**src/rtl/clk_gen_pkg.sv**
```systemverilog
// rtl/clk_gen_pkg.sv - shared types, constants and phase-length helpers for the clock divider
package clk_gen_pkg;

  typedef enum logic [1:0] {
    IDLE = 2'd0,
    HIGH = 2'd1,
    LOW  = 2'd2
  } state_t;

  localparam int MIN_DIV = 2;

  // High phase takes the extra cycle of an odd divisor.
  function automatic logic [31:0] lo_len(input logic [31:0] n);
    return n >> 1;
  endfunction

  function automatic logic [31:0] hi_len(input logic [31:0] n);
    return n - (n >> 1);
  endfunction

endpackage

```
**src/rtl/clk_div_cfg_slot.sv**
```systemverilog
// rtl/clk_div_cfg_slot.sv - single-entry pending-divisor register with range check
module clk_div_cfg_slot
  import clk_gen_pkg::*;
#(
  parameter int CNT_W = 16
) (
  input  logic             clk,
  input  logic             rst,
  input  logic             cfg_valid,
  input  logic [CNT_W-1:0] cfg_div,
  output logic             cfg_ready,
  output logic             cfg_err,
  input  logic             take,
  output logic             pend_valid,
  output logic [CNT_W-1:0] pend_div
);

  logic accept;

  assign cfg_ready = ~pend_valid;
  assign accept    = cfg_valid & cfg_ready;

  // take only fires with a full slot and accept only with an empty one.
  always_ff @(posedge clk) begin
    if (rst) begin
      pend_valid <= 1'b0;
      pend_div   <= '0;
      cfg_err    <= 1'b0;
    end else begin
      cfg_err <= 1'b0;
      if (take) begin
        pend_valid <= 1'b0;
      end
      if (accept) begin
        if (32'(cfg_div) >= MIN_DIV) begin
          pend_valid <= 1'b1;
          pend_div   <= cfg_div;
        end else begin
          cfg_err <= 1'b1;
        end
      end
    end
  end

endmodule

```
**src/rtl/clk_div_ctrl.sv**
```systemverilog
// rtl/clk_div_ctrl.sv - programmable clock divider with boundary-aligned divisor updates
module clk_div_ctrl
  import clk_gen_pkg::*;
#(
  parameter int CNT_W   = 16,
  parameter int DIV_RST = 2
) (
  input  logic             clk,
  input  logic             rst,
  input  logic             en,
  input  logic             cfg_valid,
  input  logic [CNT_W-1:0] cfg_div,
  output logic             cfg_ready,
  output logic             cfg_err,
  output logic             clk_out,
  output logic             tick,
  output logic             running,
  output logic [CNT_W-1:0] cur_div
);

  state_t           state_q, state_d;
  logic [CNT_W-1:0] cnt_q, cnt_d;
  logic [CNT_W-1:0] div_d;
  logic [CNT_W-1:0] start_div;
  logic             pend_valid;
  logic [CNT_W-1:0] pend_div;
  logic             take;
  logic             start;
  logic             tick_d, clk_out_d, running_d;

  clk_div_cfg_slot #(.CNT_W(CNT_W)) u_slot (
    .clk        (clk),
    .rst        (rst),
    .cfg_valid  (cfg_valid),
    .cfg_div    (cfg_div),
    .cfg_ready  (cfg_ready),
    .cfg_err    (cfg_err),
    .take       (take),
    .pend_valid (pend_valid),
    .pend_div   (pend_div)
  );

  always_ff @(posedge clk) begin
    if (rst) begin
      state_q <= IDLE;
      cnt_q   <= '0;
      cur_div <= CNT_W'(DIV_RST);
      clk_out <= 1'b0;
      tick    <= 1'b0;
      running <= 1'b0;
    end else begin
      state_q <= state_d;
      cnt_q   <= cnt_d;
      cur_div <= div_d;
      clk_out <= clk_out_d;
      tick    <= tick_d;
      running <= running_d;
    end
  end

  // A new period starts from IDLE, or at the end of LOW, only while en is held.
  always_comb begin
    state_d   = state_q;
    cnt_d     = cnt_q;
    div_d     = cur_div;
    take      = 1'b0;
    start_div = pend_valid ? pend_div : cur_div;
    start     = en & ((state_q == IDLE) | ((state_q == LOW) & (cnt_q == '0)));
    if (start) begin
      state_d = HIGH;
      div_d   = start_div;
      take    = pend_valid;
      cnt_d   = CNT_W'(hi_len(32'(start_div)) - 32'd1);
    end else begin
      unique case (state_q)
        IDLE: ;
        HIGH: begin
          if (cnt_q == '0) begin
            state_d = LOW;
            cnt_d   = CNT_W'(lo_len(32'(cur_div)) - 32'd1);
          end else begin
            cnt_d = cnt_q - CNT_W'(1);
          end
        end
        LOW: begin
          if (cnt_q == '0) begin
            state_d = IDLE;
          end else begin
            cnt_d = cnt_q - CNT_W'(1);
          end
        end
        default: state_d = IDLE;
      endcase
    end
  end

  always_comb begin
    tick_d    = start;
    clk_out_d = (state_d == HIGH);
    running_d = (state_d != IDLE);
  end

endmodule

```
**config.mk**
```make
export PLATFORM = ihp-sg13g2
export DESIGN_NAME = clk_div_ctrl
export DESIGN_NICKNAME = d
export VERILOG_FILES = /design/src/rtl/clk_gen_pkg.sv /design/src/rtl/clk_div_cfg_slot.sv /design/src/rtl/clk_div_ctrl.sv
export SDC_FILE = /design/constraint.sdc
export NUM_CORES = 1
export LEC_CHECK = 0
export ABC_AREA = 1
export BUFFER_PORTS_ARGS = -buffer_cell sg13g2_buf_1
export CELL_PAD_IN_SITES_DETAIL_PLACEMENT = 1
export CELL_PAD_IN_SITES_GLOBAL_PLACEMENT = 2
export CORE_MARGIN = 20
export CORE_UTILIZATION = 35
export CTS_CLUSTER_SIZE = 7
export DETAILED_ROUTE_END_ITERATION = 16
export PLACE_DENSITY = 0.84
export SYNTH_ARGS = -nofsm -noshare
export SYNTH_HDL_FRONTEND = slang
export SYNTH_SLANG_ARGS = --single-unit
```
**constraint.sdc**
```tcl
create_clock -name clk -period 5.5 [get_ports clk]
set_input_delay 1.1 -clock clk [delete_from_list [all_inputs] [get_ports clk]]
set_output_delay 1.1 -clock clk [all_outputs]
set_load 0.03 [all_outputs]
```
Word level (Yosys, flattened, before mapping)
Cells that the tools add are included.
{ "totals": {"inputBits": 20, "regBits": 55} }
{ "classes": {"muxes": 14, "n_bitwise": 6, "eq_ne": 4, "n_lt_le_gt_ge": 1, "n_addsub": 4, "reduce_logical": 7} }
{ "op_table": {"columns": ["op", "count"], "rows": [
  ["$mux W16", 4],
  ["$pmux W16 S2", 1],
  ["$ge A16 B2 Y1 const B", 1],
  ["$logic_not A16 Y1", 1],
  ["$sub A15 B1 Y16 const B", 1],
  ["$sub A16 B1 Y16 const B", 1],
  ["$sub A16 B15 Y16", 1],
  ["$sub A16 B2 Y16 const B", 1],
  ["$mux W2", 3],
  ["$pmux W2 S3", 1],
  ["$mux W1", 5],
  ["$eq A2 B1 Y1 const B", 2],
  ["$reduce_and A2 Y1", 2],
  ["$and A1 B1 Y1", 3],
  ["$ne A3 B3 Y1 const B", 1],
  ["$reduce_bool A3 Y1", 1],
  ["$eq A2 B2 Y1 const B", 1],
  ["$logic_not A2 Y1", 1],
  ["$not A1 Y1", 2],
  ["$reduce_bool A2 Y1", 1],
  ["$reduce_or A2 Y1", 1],
  ["$or A1 B1 Y1", 1]
]} }

Logic depth before layout (Yosys ltp)
Gate-level depths: netlist (run 1).
{ "logic_depth": {"ltp_word": 8, "ltp_mapped": 17, "ltp_nobuf": 16} }

Hierarchy
A second synthesis (run 1) with hierarchy kept.
{ "unflattened": {"hier_cells": 539, "area_unflattened_um2": 6816.7} }
{ "by_module_without_submodules": {"columns": ["mod", "n_inst", "area_each_um2", "cells_per_inst"], "rows": [
  ["clk_div_ctrl", 1, 5009.6, 414],
  ["clk_div_cfg_slot", 1, 1807.1, 125]
]} }

Worst setup path before layout (run 1)
No wires, ideal clock.
{ "synth_path": {"path_kind": "input to register", "start": "in cfg_div[6]", "end": "reg u_slot.pend_div[2]", "path_stages": 7, "required_ns": 5.376, "arrival_ns": 1.869, "n_path_buf": 2, "slack_ns": 3.507, "path_cell_list": "nor4_1 > nand4_1 > nand3_1 > buf_1 > buf_1 > o21ai_1 > a21oi_1"} }
{ "synth_via": {"elab_chain_cells": 2} }
{ "synth_lines": {"columns": ["element", "line_no", "text"], "rows": [
  ["start: declaration", "clk_div_ctrl.sv:12", "input logic [CNT_W-1:0] cfg_div,"],
  ["$ge A16 B2 Y1", "clk_div_cfg_slot.sv:35", "if (32'(cfg_div) >= MIN_DIV) begin"],
  ["$reduce_and A2 Y1 (no line)", null, null],
  ["end signal: assignment", "clk_div_cfg_slot.sv:37", "pend_div <= cfg_div;"],
  ["end: declaration", "clk_div_cfg_slot.sv:15", "output logic [CNT_W-1:0] pend_div"]
]} }
No other way between the ends.
A chain may end at the register's enable or synchronous reset.

Worst setup path in the final report (run 1)
{ "layout_path": {"start": "reg cnt_q[0]", "end": "reg cur_div[5]"} }
{ "layout_via": {"elab_chain_cells": 4} }
{ "layout_lines": {"columns": ["element", "line_no", "text"], "rows": [
  ["start: declaration", "clk_div_ctrl.sv:22", "logic [CNT_W-1:0] cnt_q, cnt_d;"],
  ["start signal: assignment", "clk_div_ctrl.sv:53", "cnt_q <= cnt_d;"],
  ["$logic_not A16 Y1", "clk_div_ctrl.sv:68", "start = en & ((state_q == IDLE) | ((state_q == LOW) & (cnt_q == '0)));"],
  ["$and A1 B1 Y1", "clk_div_ctrl.sv:68", null],
  ["$or A1 B1 Y1", "clk_div_ctrl.sv:68", null],
  ["$and A1 B1 Y1", "clk_div_ctrl.sv:68", null],
  ["end signal: assignment", "clk_div_ctrl.sv:47", "cur_div <= CNT_W'(DIV_RST);"],
  ["end signal: assignment", "clk_div_ctrl.sv:54", "cur_div <= div_d;"],
  ["end: declaration", "clk_div_ctrl.sv:18", "output logic [CNT_W-1:0] cur_div"]
]} }
No other way between the ends.

==> qor.yml, run 1 <==
status:
  outcome: "finished clean"
cells_and_area:
  antenna_cells: 0
  fillers: 1384
  final_nets: 634
  drive_above_1_share: 0.0309
  area_delta_synth_final_pct: 12.1
  fin_util: 0.405
  final_cell_area_um2: 7270
global_routing:
  grt_max_degree: 9
  antenna_found_initial: 0
  grt_pass1_wl_mm: 22.0
  gr-total-overflow: 0
  grt_use_total: 0.0611
  grt_pass1_vias: 3589
power:
  leakagePower_uw: 0.626
  combPwrFrac: 0.383
  p_sw_uw: 461
  p_clk_frac: 0.111
  cellPowerDensity_nw_per_um2: 186
  sw_frac_of_total: 0.340
  intPower_uw: 893
  ir_drop_mv: 2.01
  seqPwrFrac: 0.506
worst_setup_path:
  critPathKind: "flip-flop to flip-flop"
  max_stage_delay_ps: 250
  cp-end-kind: "flip-flop"
  startpoint_type: "flip-flop"
  cp.arrival_ps: 2710
  cp.required_ps: 5620
  cp_slowest_cell: "nand4_1"
  cp_cell_sequence: "nor2_2, nand4_1, nor3_2, nand4_1, nor3_2, nand4_1, nand2_1, nand2_1, buf_1, buf_1, buf_1, o21ai_1, a21oi_1"
  cp_max_fo: 8
clock_network:
  cts.sinks: 54
  clockBufferDepth: 2
  path_clk_slew_ps: 50
  clk_latency_ps: 240
  h-tree-depth: 3
  cts_buffers: 9
  cts-resized-gates: 0
  cts_tree: "built"
  cts_setup_buffers: 0
  cts_root_buffer: "buf_4"
  cts_hold_repair.buffers: 0
run:
  cap_viol_max_count: 0
floorplan:
  taps: 0
  rows: 35
  die_w_um: 176
  num_io_pins: 41
  die_h_um: 176
  dieArea_um2: 31000
  core-area_um2: 18000
  start_util: 0.361
route:
  vias: 3293
  ant_nets: 0
  first_pass_iters: 4
  wl_mm: 13.4
  drc_errors: 0
  drt-wirelength-per-cell_um: 21.8
  via_per_inst: 5.36
  first_iter_violations: 104
placement:
  dp_hpwl_mm: 10.9
  place_congestion: 0.518
  dpl-instance-area_um2: 7130
  port_buffers: 40
timing:
  grt_setup_unrepaired: "false"
  max_slew_margin: 0.878
  fmax_mhz: 386
  drv_slew: 0
  layout_min_cycle_time_ps: 2590
  finalCritPeriodShare: 0.471
  hold_viol_final: 0
  drv_fanout: 0
  finalSetupViolations: 0
  fin_tns_setup_ps: 0
  fin_worst_skew_ps: 5.41
  worst_pin_slew_ps: 306
  hold_slack_ps: 293
logic_synthesis:
  netlist_area_um2: 6480
  synth_warnings: 1
  synthCells: 506
  ys_types: 27
  synth.most_common_cell: "nand2_1"
  synth_area_leaders: "dfrbpq_1, nand2_1, a21oi_1"
  seq_area_frac_synth: 0.408
  ys_ff_latch: 54
  postSynthAreaPerCell_um2: 12.8
  ys_top_cells_by_count: "nand2_1, inv_1, dfrbpq_1"
  ys.flop_type: "dfrbpq_1"
  yosysTopAreaCell: "dfrbpq_1"
  yosys.area.top_type_share: 0.408
worst_hold_path:
  holdCritPathClass: "flip-flop to flip-flop"
[stage by stage]
step,power (uW),setup slack [ps],cells
2_1_floorplan,1090,3510,559
3_3_place_gp,1210,3090,603
3_5_place_dp,1220,2930,603
4_1_cts,1370,2900,614
5_1_grt,1460,2590,614
6_report,1350,2910,614
[placed cells by master, fill, tap and decap left out, drive strengths merged]
cell / Yosys / final
nor2b: 8 / 8
a21oi: 54 / 54
nand3: 49 / 49
xnor2: 29 / 29
and3: 1 / 1
nor4: 3 / 3
dfrbpq: 54 / 54
nor3: 5 / 5
o21ai: 39 / 39
buf: 24 / 77
nand2b: 8 / 8
a21o: 3 / 3
tiehi: 1 / 54
xor2: 1 / 1
and2: 2 / 2
nand4: 9 / 9
nor2: 46 / 46
inv: 72 / 74
nand2: 98 / 98
[cells by family (layout without fill, tap and decap cells)]
kind of cell | count (synthesis) | in the layout | share of synthesized area
other cells | 1 | 54 | 0.00112
buf+inv | 96 | 151 | 0.0963
xor+xnor | 30 | 30 | 0.0672
flops | 54 | 54 | 0.408
compound gates | 96 | 96 | 0.137
simple gates | 229 | 229 | 0.291
[final timing paths]
check                                   startpoint                  to  slack (ps)  depth (start not counted)
worst min-delay path            u_slot.pend_div[5]  u_slot.pend_div[5]         290                          2
worst max register to register            cnt_q[0]          cur_div[5]        2910                         13
worst min register to register  u_slot.pend_div[5]  u_slot.pend_div[5]         290                          2
worst max-delay path                      cnt_q[0]          cur_div[5]        2910                         13
[cell type report]
class | instances | area, um^2 | area share
multi-input cells | 355 | 3210 | 0.441
repair buffers | 68 | 494 | 0.0679
tie cells | 54 | 392 | 0.0539
inverters | 72 | 392 | 0.0539
clock buffers | 9 | 131 | 0.0180
clock inverters | 2 | 10.9 | 0.00150
flip-flops and latches | 54 | 2650 | 0.364
[flip-flops by register name, summed over array words and instances (netlist names)]
name               cells
clk_out                1
state_q                1
running                1
u_slot.cfg_err         1
tick                   1
u_slot.pend_div       16
u_slot.pend_valid      1
cnt_q                 16
cur_div               16
[critical path: cells and delay by family, from the launching register on]
kind | cells | cell delay [ps]
simple gates | 8 | 1530
buf+inv | 3 | 550
flops | 1 | 210
compound gates | 2 | 180
[per-layer routing]
layer,wire (um),vias up,share of wire,GRT usage
Metal1,-,1830,-,-
Metal2,7300,1442,0.55,0.155
Metal3,6000,19,0.45,0.0967
Metal4,88,2,0.0066,0
Metal5,3,-,0.00022,0
[power by group through the flow]
stage | clock (uW) | sequential [uW] | combinational (uW)
detailed placement | 0 | 694 | 523
finish | 150 | 685 | 519
global route | 173 | 692 | 595
CTS | 160 | 686 | 528
global placement | 0 | 691 | 514
floorplan | 0 | 707 | 387
Note: power is estimated with default switching activity, not from simulation.
==> inputs of run 2 (changes only) <==
--- a/config.mk
+++ b/config.mk
@@ -5,7 +5,7 @@
 export SDC_FILE = /design/constraint.sdc
 export NUM_CORES = 1
 export LEC_CHECK = 0
-export ABC_AREA = 1
+export ABC_AREA = 0
 export BUFFER_PORTS_ARGS = -buffer_cell sg13g2_buf_1
 export CELL_PAD_IN_SITES_DETAIL_PLACEMENT = 1
 export CELL_PAD_IN_SITES_GLOBAL_PLACEMENT = 2
@@ -13,7 +13,7 @@
 export CORE_UTILIZATION = 35
 export CTS_CLUSTER_SIZE = 7
 export DETAILED_ROUTE_END_ITERATION = 16
-export PLACE_DENSITY = 0.84
+export PLACE_DENSITY = 0.83
 export SYNTH_ARGS = -nofsm -noshare
 export SYNTH_HDL_FRONTEND = slang
 export SYNTH_SLANG_ARGS = --single-unit
==> constraint.sdc (replaced) <==
create_clock -name clk -period 2.2 [get_ports clk]
set_input_delay 0.44 -clock clk [delete_from_list [all_inputs] [get_ports clk]]
set_output_delay 0.44 -clock clk [all_outputs]
set_load 0.03 [all_outputs]
==> qor.yml, run 2 <==
clock_network:
  cts.sinks: 54
  path_clk_slew_ps: 60
  cts_setup_buffers: 0
  cts_tree: "built"
  h-tree-depth: 3
  cts_buffers: 9
  clk_latency_ps: 240
  clockBufferDepth: 2
  cts_root_buffer: "buf_4"
  cts-resized-gates: 0
  cts_hold_repair.buffers: 0
worst_setup_path:
  regToRegSetupSlack_ps: 280
  r2r-end: "cnt_q[4]"
  cp.arrival_ps: 2020
  cp-end-kind: "flip-flop"
  timing.rr.start: "cnt_q[0]"
  startpoint_type: "flip-flop"
  cp.required_ps: 2310
  reg2reg_depth: 8
  critPathKind: "flip-flop to flip-flop"
  cp_max_fo: 7
cells_and_area:
  final_cell_mix: "buf_1, dfrbpq_1, tiehi"
  area_delta_synth_final_pct: 10.9
  final_common_cell: "buf_1"
  drive_above_1_share: 0.0329
  reg_top3: "cnt_q: 16 flops, cur_div: 16 flops, u_slot.pend_div: 16 flops"
  antenna_cells: 0
  final_nets: 537
global_routing:
  grt_use_total: 0.0594
  grt_pass1_vias: 3274
  gr-total-overflow: 0
  grt_pass1_wl_mm: 21.2
  antenna_found_initial: 0
  grt_max_degree: 9
logic_synthesis:
  synthCells: 412
  yosysTopAreaCell: "dfrbpq_1"
  synthMuxAreaShare: 0.0762
  ys_types: 35
  synth_area_leaders: "dfrbpq_1, mux2_1, a21oi_1"
  synth.most_common_cell: "dfrbpq_1"
  ys_top_cells_by_count: "dfrbpq_1, nor2_1, a21oi_1"
  seq_area_frac_synth: 0.410
  netlist_area_um2: 6450
  synthSimpleGateAreaFrac: 0.241
  postSynthAreaPerCell_um2: 15.7
  yosys.area.top_type_share: 0.410
  synth-compound-area-share: 0.131
  ys_ff_latch: 54
  synth_comb_area_leader: "simple AND/OR/NAND/NOR gates"
  ys.flop_type: "dfrbpq_1"
  yosys.area_share.xor_xnor: 0.0788
  synth_warnings: 1
route:
  metal2Wirelength_mm: 7.07
  vias: 3018
  first_pass_iters: 6
  wl_mm: 13.2
  route.metal4.wl_um: 100
  ant_nets: 0
  via_per_inst: 5.84
  first_iter_violations: 126
  drt-wirelength-per-cell_um: 25.6
  drc_errors: 0
  wl_metal3_mm: 6.05
floorplan:
  die_w_um: 176
  core-area_um2: 17900
  dieArea_um2: 30900
  taps: 0
  start_util: 0.360
  num_io_pins: 41
  rows: 35
  die_h_um: 176
timing:
  fmax_mhz: 522
  max_slew_margin: 0.877
  drv_fanout: 0
  fin_worst_skew_ps: 9.85
  fin_tns_setup_ps: 0
  grt_setup_unrepaired: "false"
  worst_pin_slew_ps: 309
  finalSetupViolations: 0
  drv_slew: 0
  hold_viol_final: 0
  finalCritPeriodShare: 0.871
  layout_min_cycle_time_ps: 1920
power:
  ir_drop_mv: 4.14
  leakagePower_uw: 0.648
  p_total_uw: 2570
  cellPowerDensity_nw_per_um2: 359
placement:
  port_buffers: 40
  dp_hpwl_mm: 10.7
  place_congestion: 0.517
worst_hold_path:
  min_to: "u_slot.cfg_err"
  hp-start: "u_slot.pend_valid"
  worstHoldPathCells: 1
  holdCritPathClass: "flip-flop to flip-flop"
status:
  outcome: "finished clean"
run:
  cap_viol_max_count: 0
run 2: cell types whose count changed after synthesis, moves of 20 or more:
cell	before	now
nand2_1	96	28
inv_1	72	7
nand3_1	49	15
nor3_1	2	25
mux2_1	0	26
nor2b_1	7	27
run 2: worst max path at each step:
stage | start | to | slack (ps) | cells after the start
after floorplan | cfg_div[7] | u_slot.pend_div[6] | 610 | 7
after detailed placement | cnt_q[0] | cnt_q[0] | 310 | 8
final | cnt_q[0] | cnt_q[4] | 280 | 8
after global routing | cnt_q[0] | cnt_q[0] | 60 | 8
after global placement | cnt_q[0] | cnt_q[4] | 400 | 8
after CTS | cnt_q[0] | cnt_q[0] | 300 | 8
run 2: area by class of cell:
cell class                      count  area (um^2)
Timing Repair Buffer               74          539
Clock inverter                      2         10.9
Clock buffer                        9          131
Tie cell                           54          392
Fill cell                        1305        10800
Sequential cell                    54         2650
Multi-Input combinational cell    317         3400
Inverter                            7         38.1
run 2: power by group:
part | switching, uW | internal [uW]
Clock | 224 | 154
Combinational | 375 | 273
Sequential | 77.3 | 1460
Total | 676 | 1890
run 2: critical path: stages, from the launching register on:
cell,delay [ps]
dfrbpq_1,250
nor4_2,250
nand3_1,200
o21ai_1,290
nand3_1,350
buf_1,220
o21ai_1,70
a21oi_1,60
nor3_1,100
run 2: through the flow:
stage / instances / setup WS (ps) / hold slack [ps] / cell area (um^2) / utilization
detailed placement: 506 / 315 / 279 / 7010 / 0.392
global route: 517 / 64.9 / 332 / 7160 / 0.400
finish: 517 / 284 / 303 / 7160 / 0.400
CTS: 517 / 296 / 303 / 7160 / 0.400
global placement: 506 / 399 / 287 / 7010 / 0.392
floorplan: 465 / 608 / 288 / 6830 / -
run 2: cell families after synthesis:
family / count (synthesis)
simple gates: 173
compound gates: 82
buf+inv: 40
mux: 27
flops: 54
xor+xnor: 35
other cells: 1
run 2: layer usage:
layer,track usage,share of wire
Metal2,0.145,0.53
Metal3,0.0982,0.46
Metal4,0,0.0076
Metal5,0,0
==> inputs of run 3 (changes only) <==
--- a/config.mk
+++ b/config.mk
@@ -10,10 +10,10 @@
 export CELL_PAD_IN_SITES_DETAIL_PLACEMENT = 1
 export CELL_PAD_IN_SITES_GLOBAL_PLACEMENT = 2
 export CORE_MARGIN = 20
-export CORE_UTILIZATION = 35
+export CORE_UTILIZATION = 36
 export CTS_CLUSTER_SIZE = 7
 export DETAILED_ROUTE_END_ITERATION = 16
-export PLACE_DENSITY = 0.83
+export PLACE_DENSITY = 0.85
 export SYNTH_ARGS = -nofsm -noshare
 export SYNTH_HDL_FRONTEND = slang
 export SYNTH_SLANG_ARGS = --single-unit
==> qor.yml, run 3 (synthesis results as in run 2) <==
status:
  outcome: "finished clean"
floorplan:
  die_w_um: 174
  die_h_um: 174
  start_util: 0.376
  rows: 34
  taps: 0
  dieArea_um2: 30200
  num_io_pins: 41
  core-area_um2: 17100
timing:
  max_slew_margin: 0.878
  layout_min_cycle_time_ps: 1860
  drv_slew: 0
  fmax_mhz: 539
  hold_viol_final: 0
  fin_tns_setup_ps: 0
  finalSetupViolations: 0
  drv_fanout: 0
  worst_pin_slew_ps: 305
  finalCritPeriodShare: 0.844
  fin_worst_skew_ps: 6.77
  grt_setup_unrepaired: "false"
global_routing:
  grt_use_total: 0.0622
  gr-total-overflow: 0
  grt_pass1_vias: 3279
  antenna_found_initial: 0
  grt_pass1_wl_mm: 21.8
  grt_max_degree: 9
clock_network:
  clk_latency_ps: 230
  h-tree-depth: 3
  cts_hold_repair.buffers: 0
  clockBufferDepth: 2
  cts_setup_buffers: 0
  cts_root_buffer: "buf_4"
  cts_tree: "built"
  cts-resized-gates: 0
  cts_buffers: 9
  path_clk_slew_ps: 60
  cts.sinks: 54
worst_hold_path:
  holdCritPathClass: "flip-flop to flip-flop"
  worstHoldPathCells: 2
  min_to: "cur_div[7]"
  hp-start: "u_slot.pend_div[7]"
worst_setup_path:
  cp.arrival_ps: 1980
  reg2reg_depth: 9
  worst_path_dominant_cell_family: "simple AND/OR/NAND/NOR gates"
  cp-end-kind: "flip-flop"
  regToRegSetupSlack_ps: 340
  cp_num_buf_inv: 2
  cp.required_ps: 2320
  timing.rr.start: "cnt_q[0]"
  max_stage_delay_ps: 240
  critPathKind: "flip-flop to flip-flop"
  worst_path_most_repeated_cell: "buf_1"
  r2r-end: "cnt_q[3]"
  startpoint_type: "flip-flop"
  cp_cell_sequence: "nor4_2, nand3_1, buf_1, or2_1, a21oi_2, buf_1, a21oi_1, a221oi_1, nor3_1"
  cp_max_fo: 8
  cp_slowest_cell: "dfrbpq_1"
route:
  wl_metal3_mm: 6.04
  wl_mm: 13.6
  route.metal4.wl_um: 374
  metal2Wirelength_mm: 7.20
  first_iter_violations: 109
  first_pass_iters: 4
  via_per_inst: 5.95
  drt-wirelength-per-cell_um: 26.3
  vias: 3078
  drc_errors: 0
  ant_nets: 0
cells_and_area:
  final_common_cell: "buf_1"
  final_cell_mix: "buf_1, dfrbpq_1, tiehi"
  drive_above_1_share: 0.0348
  fillers: 1245
  reg_top3: "cnt_q: 16 flops, cur_div: 16 flops, u_slot.pend_div: 16 flops"
  instances_no_fill: 517
  antenna_cells: 0
  final_nets: 537
  area_delta_synth_final_pct: 11.2
power:
  p_total_uw: 2580
  p_sw_uw: 688
  combPwrFrac: 0.255
  ir_drop_mv: 4.65
  intPower_uw: 1890
  cellPowerDensity_nw_per_um2: 360
  sw_frac_of_total: 0.266
  seqPwrFrac: 0.597
  p_clk_frac: 0.148
  leakagePower_uw: 0.601
placement:
  port_buffers: 40
  dp_hpwl_mm: 11.0
  place_congestion: 0.526
  dp.cells: 506
run:
  cap_viol_max_count: 0
-- run 3: layout make-up --
type                    instances  area, um^2  area share
clock buffers                   9         131      0.0182
repair buffers                 74         555      0.0774
inverters                       7        38.1     0.00531
tie cells                      54         392      0.0546
flip-flops and latches         54        2650       0.369
clock inverters                 2        10.9     0.00152
multi-input cells             317        3400       0.474
-- run 3: layer usage --
metal   up-vias  global-route usage  part of all wire
Metal2     1386               0.157              0.53
Metal5        -                   0           0.00051
Metal1     1639                   -                 -
Metal4        2            0.000448             0.027
Metal3       51              0.0979              0.44
-- run 3: through the flow --
| stage | hold WS [ps] | cell area, um^2 | setup slack [ps] | utilization |
|---|---|---|---|---|
| finish | 338 | 7170 | 344 | 0.418 |
| global route | 357 | 7170 | 170 | 0.418 |
| CTS | 344 | 7170 | 335 | 0.418 |
| detailed placement | 327 | 7030 | 348 | 0.410 |
| global placement | 314 | 7030 | 398 | 0.410 |
| floorplan | 288 | 6830 | 608 | - |
-- run 3: power groups by stage --
stage	clock [uW]	sequential, uW	combinational (uW)
floorplan	0	1550	518
global placement	0	1560	645
detailed placement	0	1560	654
CTS	400	1540	661
global route	434	1550	736
finish	381	1540	658
-- run 3: worst min-delay path, stage by stage (launching register included) --
cell      delay [ps]
dfrbpq_1         210
nand3_1           50
a21oi_1           50
-- run 3: worst max-delay path by stage --
| stage | from | end | depth (start not counted) |
|---|---|---|---|
| global placement | cnt_q[0] | cnt_q[3] | 9 |
| floorplan | cfg_div[7] | u_slot.pend_div[6] | 7 |
| global route | cnt_q[0] | cnt_q[3] | 9 |
| CTS | cnt_q[0] | cnt_q[3] | 9 |
| finish | cnt_q[0] | cnt_q[3] | 9 |
| detailed placement | cnt_q[0] | cnt_q[3] | 9 |
